File: config.mk
export PLATFORM = asap7
export DESIGN_NAME = perceptron_serial_trainer
export DESIGN_NICKNAME = d
export VERILOG_FILES = /design/src/rtl/perceptron_serial_trainer.sv
export SDC_FILE = /design/constraint.sdc
export NUM_CORES = 1
export LEC_CHECK = 0
export CELL_PAD_IN_SITES_DETAIL_PLACEMENT = 1
export CELL_PAD_IN_SITES_GLOBAL_PLACEMENT = 1
export CORE_MARGIN = 1
export CORE_UTILIZATION = 50
export CORNER = TC
export CTS_BUF_LIST = BUFx2_ASAP7_75t_R BUFx4_ASAP7_75t_R BUFx8_ASAP7_75t_R
export DETAILED_ROUTE_END_ITERATION = 8
export DONT_BUFFER_PORTS = 1
export GPL_TIMING_DRIVEN = 0
export PLACE_DENSITY = 0.91
export SYNTH_ARGS = -nofsm -noshare
export SYNTH_HDL_FRONTEND = slang
export SYNTH_SLANG_ARGS = --single-unit
File: constraint.sdc
# times in ps, capacitances in fF
create_clock -name clk -period 1530 [get_ports clk]
set_input_delay 153 -clock clk [delete_from_list [all_inputs] [get_ports clk]]
set_output_delay 153 -clock clk [all_outputs]
set_load 0.5 [all_outputs]
File: src/rtl/perceptron_serial_trainer.sv
// Bit-serial perceptron with on-chip perceptron-rule training.
// One binary input is scanned per cycle against a signed weight into a
// saturating accumulator. The sum is then thresholded against a signed bias.
// In train mode a misclassification nudges the weights and bias by 1<<lr_shift.
module perceptron_serial_trainer #(
    parameter int N_IN      = 16,
    parameter int W_W       = 8,
    parameter int ACC_W     = 10,
    parameter int W_INIT    = 16,
    parameter int BIAS_INIT = -64,
    localparam int AW       = $clog2(N_IN + 1)
) (
    input  logic             clk,
    input  logic             rst_n,
    input  logic             start,
    input  logic [N_IN-1:0]  x,
    input  logic             train,
    input  logic             target,
    input  logic [2:0]       lr_shift,
    input  logic             wr_en,
    input  logic [AW-1:0]    wr_addr,
    input  logic [W_W-1:0]   wr_data,
    input  logic [AW-1:0]    rd_addr,
    output logic [W_W-1:0]   rd_data,
    output logic             busy,
    output logic             done,
    output logic             class_out,
    output logic [ACC_W-1:0] sum_out
);

    localparam int IW = $clog2(N_IN);
    // Update arithmetic is wide enough to hold any weight plus a step of up to 128.
    localparam int UW = ((W_W > 8) ? W_W : 8) + 2;

    localparam logic signed [UW-1:0]  WMAX      = UW'((1 << (W_W - 1)) - 1);
    localparam logic signed [UW-1:0]  WMIN      = ~WMAX;
    localparam logic signed [W_W-1:0] W_INIT_V  = W_W'(W_INIT);
    localparam logic signed [W_W-1:0] B_INIT_V  = W_W'(BIAS_INIT);

    localparam logic [2:0] S_IDLE   = 3'd0;
    localparam logic [2:0] S_SCAN   = 3'd1;
    localparam logic [2:0] S_DECIDE = 3'd2;
    localparam logic [2:0] S_UPDATE = 3'd3;
    localparam logic [2:0] S_BIAS   = 3'd4;
    localparam logic [2:0] S_DONE   = 3'd5;

    logic [2:0]               state_q, state_d;
    logic [IW-1:0]            idx_q, idx_d;
    logic [N_IN-1:0]          x_q, x_d;
    logic                     train_q, train_d;
    logic                     target_q, target_d;
    logic [2:0]               lr_q, lr_d;
    logic signed [ACC_W-1:0]  acc_q, acc_d;
    logic signed [ACC_W-1:0]  sum_q, sum_d;
    logic                     class_q, class_d;
    logic signed [W_W-1:0]    bias_q, bias_d;
    logic signed [W_W-1:0]    w_q [N_IN];
    logic signed [W_W-1:0]    w_d [N_IN];

    logic signed [ACC_W:0]    total;
    logic                     cls;

    // Accumulate one weight, clamping to the accumulator's signed range.
    function automatic logic signed [ACC_W-1:0] acc_add(
        input logic signed [ACC_W-1:0] a,
        input logic signed [W_W-1:0]   w
    );
        logic [ACC_W:0] s;
        s = {a[ACC_W-1], a} + {{(ACC_W + 1 - W_W){w[W_W-1]}}, w};
        if (s[ACC_W] != s[ACC_W-1])
            acc_add = s[ACC_W] ? {1'b1, {(ACC_W - 1){1'b0}}} : {1'b0, {(ACC_W - 1){1'b1}}};
        else
            acc_add = s[ACC_W-1:0];
    endfunction

    // Move a weight/bias up or down by 1<<sh, clamping to the weight range.
    function automatic logic signed [W_W-1:0] step_sat(
        input logic signed [W_W-1:0] v,
        input logic                  up,
        input logic [2:0]            sh
    );
        logic signed [UW-1:0] ext;
        logic signed [UW-1:0] stp;
        logic signed [UW-1:0] r;
        ext = {{(UW - W_W){v[W_W-1]}}, v};
        stp = UW'(1) << sh;
        r   = up ? (ext + stp) : (ext - stp);
        if (r > WMAX)
            step_sat = WMAX[W_W-1:0];
        else if (r < WMIN)
            step_sat = WMIN[W_W-1:0];
        else
            step_sat = r[W_W-1:0];
    endfunction

    // Threshold: accumulator plus bias at one extra bit, strictly positive means class 1.
    always_comb begin
        total = {acc_q[ACC_W-1], acc_q} + {{(ACC_W + 1 - W_W){bias_q[W_W-1]}}, bias_q};
        cls   = !total[ACC_W] && (total != '0);
    end

    // Next-state logic for the controller, datapath and weight store.
    always_comb begin
        state_d  = state_q;
        idx_d    = idx_q;
        x_d      = x_q;
        train_d  = train_q;
        target_d = target_q;
        lr_d     = lr_q;
        acc_d    = acc_q;
        sum_d    = sum_q;
        class_d  = class_q;
        bias_d   = bias_q;
        w_d      = w_q;
        case (state_q)
            S_IDLE: begin
                // A same-cycle write lands before the scan starts reading weights.
                if (wr_en) begin
                    if (wr_addr < AW'(N_IN))
                        w_d[wr_addr[IW-1:0]] = wr_data;
                    else if (wr_addr == AW'(N_IN))
                        bias_d = wr_data;
                end
                if (start) begin
                    x_d      = x;
                    train_d  = train;
                    target_d = target;
                    lr_d     = lr_shift;
                    acc_d    = '0;
                    idx_d    = '0;
                    state_d  = S_SCAN;
                end
            end
            S_SCAN: begin
                if (x_q[idx_q])
                    acc_d = acc_add(acc_q, w_q[idx_q]);
                if (idx_q == IW'(N_IN - 1)) begin
                    idx_d   = '0;
                    state_d = S_DECIDE;
                end else begin
                    idx_d = idx_q + 1'b1;
                end
            end
            S_DECIDE: begin
                sum_d   = acc_q;
                class_d = cls;
                idx_d   = '0;
                state_d = (train_q && (cls != target_q)) ? S_UPDATE : S_DONE;
            end
            S_UPDATE: begin
                if (x_q[idx_q])
                    w_d[idx_q] = step_sat(w_q[idx_q], target_q, lr_q);
                if (idx_q == IW'(N_IN - 1)) begin
                    idx_d   = '0;
                    state_d = S_BIAS;
                end else begin
                    idx_d = idx_q + 1'b1;
                end
            end
            S_BIAS: begin
                bias_d  = step_sat(bias_q, target_q, lr_q);
                state_d = S_DONE;
            end
            S_DONE: begin
                state_d = S_IDLE;
            end
            default: begin
                state_d = S_IDLE;
            end
        endcase
    end

    // Controller and datapath registers with synchronous active-low reset.
    always_ff @(posedge clk) begin
        if (!rst_n) begin
            state_q  <= S_IDLE;
            idx_q    <= '0;
            x_q      <= '0;
            train_q  <= 1'b0;
            target_q <= 1'b0;
            lr_q     <= '0;
            acc_q    <= '0;
            sum_q    <= '0;
            class_q  <= 1'b0;
            bias_q   <= B_INIT_V;
        end else begin
            state_q  <= state_d;
            idx_q    <= idx_d;
            x_q      <= x_d;
            train_q  <= train_d;
            target_q <= target_d;
            lr_q     <= lr_d;
            acc_q    <= acc_d;
            sum_q    <= sum_d;
            class_q  <= class_d;
            bias_q   <= bias_d;
        end
    end

    // One register per weight so every weight returns to its initial value on reset.
    generate
        for (genvar gi = 0; gi < N_IN; gi++) begin : g_w
            always_ff @(posedge clk) begin
                if (!rst_n)
                    w_q[gi] <= W_INIT_V;
                else
                    w_q[gi] <= w_d[gi];
            end
        end
    endgenerate

    // Combinational readback of weights and bias; unmapped addresses read zero.
    always_comb begin
        rd_data = '0;
        if (rd_addr < AW'(N_IN))
            rd_data = w_q[rd_addr[IW-1:0]];
        else if (rd_addr == AW'(N_IN))
            rd_data = bias_q;
    end

    assign busy      = (state_q != S_IDLE);
    assign done      = (state_q == S_DONE);
    assign class_out = class_q;
    assign sum_out   = sum_q;

endmodule

==> impl_metrics.csv, run 1 <==
group,metric,value,unit
power_and_ir_drop,power.static_leakage,222,nW
flow_run,max_cap_violations,0,
logic_synthesis,post_synthesis_instance_area,211,sq um
worst_hold_path,min-delay-start,"train_q",
sta,final.min_clock_period,664,ps
finish,fillerInstances,2945,
route,routed_wire_length_per_instance,3.94,um
power_and_ir_drop,cellPowerDensity,1760,mW/mm^2
finish,final_util,53.0,%
clocking,cts_htree_levels,4,
place,hpwl,5.83,mm
route,route.detailed.drc,0,
worst_hold_path,whs_endpoint,"state_q[1]",
logic_synthesis,synthDistinctLibCells,43,
logic_synthesis,synth.top_cell.area_share,25.6,%
finish,mostFrequentLayoutCell,"OA211x2",
clocking,cts.sinks,185,
clocking,clock_tree.root_cell,"BUFx4",
floorplan,initial_utilization,50.8,%
worst_setup_path,timing.critical_path.fanout_max,10,
clocking,cts.hold.buffers_added,0,
power_and_ir_drop,vdd.ir_drop.worst,0.784,mV
route,viasPerCell,10.0,
global_route,grt_start_max_net_pins,17,
clocking,cts_setup_buffers,0,
logic_synthesis,yosysSeqAreaShare,25.6,%
worst_setup_path,critical_path_required,1604,ps
sta,timing.setup.tns,0,ps
finish,antennaDiodeCount,0,
logic_synthesis,postSynth.asyncResetShare,0,%
logic_synthesis,syn_warnings,1,
sta,hold_viol,0,
finish,final_cell_mix,"OA211x2, NAND2x1, DFFHQNx1, INVx1, AO21x1",
route,firstDrtPassIters,5,
clocking,cts_tree,"built",
floorplan,ios,64,
logic_synthesis,synth_seq_cells,185,
finish,syn2layout_area_growth,4.32,%
global_route,top_usage_layer,"M2",
floorplan,dieHeight,22.5,um
global_route,globalRoutem4Util,8.74,%
logic_synthesis,synthCells,1813,
clocking,clk-insertion-delay-late,89,ps
global_route,first_pass_grt_wire_length,11.0,mm
clocking,cts_buffer_depth,2,
floorplan,die_area,507,sq um
logic_synthesis,synthTopCellsByArea,"DFFHQNx1, OA211x2, NAND2x1",
global_route,via_count_of_the_first_global_routing_pass,17400,
worst_setup_path,critPathArrivalTime,739,ps
clocking,cts_buffers,17,
floorplan,design.core.area,414,sq um
sta,worst-slew-pin-transition,245,ps
finish,fin_nets,1884,
worst_setup_path,timing.rr.end,"acc_q[1]",
worst_setup_path,worstSetupEndpointType,"flop",
worst_setup_path,regToRegStartpoint,"idx_q[1]",
worst_setup_path,worstSetupPathType,"reg -> reg",
place,input_output_buffers,0,
logic_synthesis,synthesis.nets,1865,
worst_hold_path,hold_path_class,"reg -> reg",
outcome,run_status,"complete, no violations",
worst_setup_path,reg2reg_setup_slack,866,ps
floorplan,floorplan.die.width,22.5,um
sta,achievable-frequency,1510,MHz
sta,finalMaxSlewViolations,0,
sta,post-route-period-util,43.4,%
route,first_iter_violations,610,
clocking,cts_repair_resize_count,0,
logic_synthesis,synth_top_flop_cell,"DFFHQNx1",
logic_synthesis,synthesis.area_per_instance,0.116,sq um
sta,clock_skew,8.80,ps
sta,setup_viol,0,
place,gp_congestion,0.708,
worst_setup_path,worstSetupStartpointType,"flop",
global_route,globalRoute.totalOverflow,0,
worst_setup_path,r2r_cells,16,
route,vias,19900,
finish,layout.area.seq,53.9,sq um
global_route,globalRoutem3Util,35.7,%
logic_synthesis,synth_largest_area_cell,"DFFHQNx1",
route,drtAntennaViolNets,0,
route,totalWireLength,7.84,mm
clocking,cts.clk_slew.worst_paths,21,ps
finish,multi_input_area,137,sq um
finish,drive_gt1_share,39.2,%
worst_hold_path,hold_depth,2,
global_route,track_usage,18.2,%
global_route,grt_use_m2,37.9,%
sta,slew_headroom,23.5,%
sta,setup_repair_after_global_routing_missed_its_margin,"false",
floorplan,fp-row-count,75,
## report_power, final
part / leakage [nW] / internal, mW / switching (mW)
clock: 5.38 / 0.0414 / 0.0585
sequential: 40.6 / 0.150 / 0.00391
combinational: 176 / 0.0488 / 0.0828
total: 222 / 0.240 / 0.145
## worst max path at each step
stage / depth (start not counted) / slack [ps] / end / from
after global placement: 16 / 890 / acc_q[4] / idx_q[1]
after global routing: 16 / 850 / acc_q[4] / idx_q[1]
after floorplan: 18 / 943 / state_q[1] / bias_q[0]
final: 16 / 866 / acc_q[1] / idx_q[1]
after detailed placement: 16 / 884 / acc_q[1] / idx_q[1]
after CTS: 16 / 883 / acc_q[1] / idx_q[1]
## critical path, cell delays in order (launching register included)
cell and delay (ps):
DFFHQNx1 75, BUFx6f 36, BUFx3 38, AO21x1 31
AO21x1 29, OA21x2 28, AOI221x1 61, OAI22x1 28
OA211x2 44, AO21x1 32, OA21x2 27, OA21x2 25
FAx1 71, NOR2x1 47, AO21x1 25, AO22x1 21
AND2x2 20
## sequential cells by signal (all words and copies together), names as in the netlist, 3 cells and up
| name | flops |
|---|---|
| acc_q | 10 |
| idx_q | 4 |
| state_q | 3 |
| w_q | 128 |
| x_q | 16 |
| bias_q | 8 |
| sum_out | 10 |
| lr_q | 3 |
## final cells by class
class / instances / area share, %
multi-input cells: 1304 / 62.4
flip-flops and latches: 185 / 24.5
plain buffers: 148 / 5.36
inverters: 176 / 3.52
well taps: 150 / 1.99
clock buffers: 18 / 1.35
clock inverters: 12 / 0.803
## per-stage QoR
| step | setup slack, ps | instance area (sq um) | power (mW) | hold slack, ps | cells |
|---|---|---|---|---|---|
| 2_1_floorplan | 943 | 211 | 0.258 | 70.6 | 1813 |
| 3_3_place_gp | 890 | 215 | 0.284 | 73.8 | 1963 |
| 3_5_place_dp | 884 | 215 | 0.286 | 74.7 | 1963 |
| 4_1_cts | 883 | 220 | 0.380 | 74.9 | 1993 |
| 5_1_grt | 850 | 220 | 0.390 | 72.6 | 1993 |
| 6_report | 866 | 220 | 0.386 | 75.0 | 1993 |
## cell usage after synthesis (all sizes together) (27+ instances only)
| cell type | count |
|---|---|
| AND2 | 63 |
| AND3 | 83 |
| AO21 | 166 |
| AO221 | 56 |
| AO32 | 56 |
| BUF | 148 |
| DFFHQN | 185 |
| INV | 176 |
| NAND2 | 192 |
| NOR2 | 39 |
| OA21 | 151 |
| OA211 | 236 |
| OAI21 | 38 |
| OR2 | 27 |
| OR3 | 59 |
| XNOR2 | 34 |
## cells by family after synthesis
kind of cell             Yosys count  synth area share (%)
buffers and inverters            324                  9.27
adder cells (fa/ha/maj)           24                  1.81
XOR/XNOR                          38                  2.89
AND/OR/NAND/NOR                  492                  20.8
flip-flops                       185                  25.6
AO/OA/AOI/OAI                    750                  39.7
## metal layers
layer / wire [um] / vias up
M3: 3610 / 2335
M7: 2 / -
M6: 39 / 2
M5: 444 / 30
M2: 2230 / 10600
M4: 1520 / 364
M1: - / 6608
Note: power is estimated with default switching activity, not from simulation.
==> run 2: changes to the inputs <==
- ABC_AREA: not set -> 1
- clock period: 1530 -> 670 ps (I/O delays scaled with it)
==> impl_metrics.csv, run 2 <==
group,metric,value,unit
route,viasPerCell,8.88,
worst_setup_path,r2r_cells,15,
worst_setup_path,timing.rr.end,"acc_q[6]",
floorplan,ios,64,
power_and_ir_drop,vdd.ir_drop.worst,2.80,mV
worst_setup_path,cp_slowest_cell,"FAx1",
power_and_ir_drop,power.static_leakage,215,nW
sta,final.min_clock_period,666,ps
power_and_ir_drop,cellPowerDensity,7010,mW/mm^2
route,vias,19000,
worst_setup_path,timing.critical_path.fanout_max,10,
clocking,cts.sinks,185,
logic_synthesis,synth_top_flop_cell,"DFFHQNx1",
route,wl_m4,1.06,mm
logic_synthesis,postSynth.asyncResetShare,0,%
place,input_output_buffers,0,
clocking,clk-insertion-delay-late,94,ps
floorplan,design.core.area,438,sq um
sta,finalMaxSlewViolations,0,
floorplan,floorplan.die.width,23.1,um
global_route,grt_start_max_net_pins,17,
finish,fin_nets,2027,
flow_run,max_cap_violations,0,
worst_setup_path,crit_path_max_incr_delay,78,ps
sta,slew_headroom,61.7,%
worst_setup_path,cp-startpoint,"idx_q[1]",
route,dr_wl_m3,3.70,mm
logic_synthesis,yosysSeqAreaShare,24.2,%
finish,drive_gt1_share,21.0,%
floorplan,die_area,534,sq um
route,firstDrtPassIters,4,
floorplan,fp-row-count,77,
worst_setup_path,timing.critical_path.mode_cell,"AOI21x1",
place,hpwl,5.61,mm
outcome,run_status,"complete, no violations",
finish,mostFrequentLayoutCell,"AOI21x1",
floorplan,initial_utilization,50.8,%
worst_setup_path,regToRegStartpoint,"idx_q[1]",
sta,timing.setup.tns,0,ps
sta,worst_hold_slack,6.89,ps
global_route,via_count_of_the_first_global_routing_pass,17400,
worst_setup_path,cp_cell_sequence,"BUFx3, BUFx2, NOR2x1, AOI22x1, AND3x1, NOR2x1, NAND2x2, XOR2x2, AOI21x1, AOI21x1, INVx1, FAx1, NOR2x2, OAI21x1, AOI21x1",
worst_hold_path,min-delay-start,"wr_data[1]",
finish,antennaDiodeCount,0,
finish,largest_register_ff_count,128,
worst_setup_path,critical_path.n_buffers_inverters,3,
logic_synthesis,yosys.cell_count.top_type,"AOI21x1",
clocking,cts.clk_slew.worst_paths,20,ps
logic_synthesis,post_synthesis_instance_area,223,sq um
clocking,cts_buffer_depth,2,
sta,worst-slew-pin-transition,122,ps
logic_synthesis,synth_seq_cells,185,
clocking,cts_buffers,17,
worst_hold_path,hold_path_class,"in -> reg",
worst_hold_path,whs_endpoint,"bias_q[1]",
logic_synthesis,syn_warnings,1,
worst_setup_path,reg2reg_setup_slack,4,ps
logic_synthesis,synthDistinctLibCells,37,
route,routed_wire_length_per_instance,3.42,um
worst_setup_path,critical_path_required,745,ps
place,postPlaceCellArea,227,sq um
route,route.detailed.drc,0,
logic_synthesis,synth_largest_area_cell,"DFFHQNx1",
route,drtAntennaViolNets,0,
floorplan,dieHeight,23.1,um
logic_synthesis,synth_commonest_cells,"AOI21x1, AO21x1, DFFHQNx1",
sta,hold_viol,0,
global_route,first_pass_grt_wire_length,10.5,mm
sta,achievable-frequency,1500,MHz
worst_setup_path,critPathArrivalTime,741,ps
route,first_iter_violations,355,
sta,clock_skew,9.21,ps
worst_hold_path,hold_depth,3,
clocking,cts_tree,"built",
route,wirelength_m2,2.32,mm
clocking,cts_htree_levels,4,
worst_setup_path,cpLargestDelayFamily,"simple AND/OR/NAND/NOR gates",
place,gp_congestion,0.687,
logic_synthesis,synthesis.area_per_instance,0.116,sq um
sta,setup_viol,0,
worst_setup_path,worstSetupEndpointType,"flop",
finish,final_area,234,sq um
logic_synthesis,synthTopCellsByArea,"DFFHQNx1, AOI21x1, AO21x1",
logic_synthesis,synth.top_cell.area_share,24.2,%
finish,largestRegisters,"w_q: 128 flops, x_q: 16 flops",
logic_synthesis,synthCells,1917,
finish,regMostFlops,"w_q",
worst_setup_path,worstSetupPathType,"reg -> reg",
sta,post-route-period-util,99.4,%
finish,final_cell_mix,"AOI21x1, AO21x1, DFFHQNx1, NOR2x1, NAND2x1",
place,dpl_worst_slack,32.1,ps
clocking,clock_tree.root_cell,"BUFx4",
global_route,track_usage,16.3,%
finish,syn2layout_area_growth,5.29,%
worst_setup_path,worstSetupStartpointType,"flop",
route,totalWireLength,7.33,mm
sta,timing.final.ws_setup,3.73,ps
logic_synthesis,synthesis.nets,1969,
global_route,globalRoute.totalOverflow,0,
## run 2: through the flow
stage          util, %  power, mW  std cells
3_5_place_dp      51.9       1.40       2071
2_1_floorplan        -       1.23       1917
5_1_grt           53.5       1.67       2142
3_3_place_gp      51.9       1.39       2071
4_1_cts           53.3       1.62       2128
6_report          53.5       1.64       2142
## run 2: power by group
group	total [mW]	internal, mW	switching (mW)
Clock	0.228	0.0977	0.130
Sequential	0.428	0.390	0.0382
Combinational	0.988	0.319	0.669
## run 2: tightest hold or removal path, cell delays in order
cell	delay [ps]
INVx1	9
OA21x2	24
AOI21x1	10
## run 2: worst max path at each step
stage / to / slack (ps) / cells past startpoint
global placement: acc_q[5] / 40 / 15
detailed placement: acc_q[8] / 32 / 15
CTS: acc_q[7] / 30 / 15
global route: acc_q[5] / -0.6 / 15
finish: acc_q[6] / 4 / 15
floorplan: state_q[1] / 116 / 21
## run 2: repair_timing
| item | CTS | global route |
|---|---|---|
| gates resized for setup | 0 | 2 |
| hold endpoints to repair | 31 | 14 |
| hold buffers | 25 | 14 |
| setup buffers | 0 | 0 |
| setup endpoints to repair | 0 | 9 |
## run 2: area by class of cell
class                           instances  area, sq um
Tap cell                              154         4.49
Inverter                              139         6.21
Buffer                                147         12.9
Clock buffer                           22         3.27
Timing Repair Buffer                   39         2.84
Multi-Input combinational cell       1446          150
Fill cell                            3195          203
Clock inverter                         10         1.06
Sequential cell                       185         53.9
## run 2: cells by family after synthesis
group | synth area share [%]
flops | 24.2
compound gates | 42.9
buf+inv | 8.60
simple gates | 20.8
fa+ha+maj | 1.06
xor+xnor | 2.45
## run 2: metal layers
metal,GRT usage (%),up-vias,part of all wire [%]
M2,35.2,10600,32
M1,-,6644,-
M4,6.02,200,14
M5,3.85,4,3.1
M7,0,-,0
M3,34.1,1613,50
M6,0.233,0,0.22
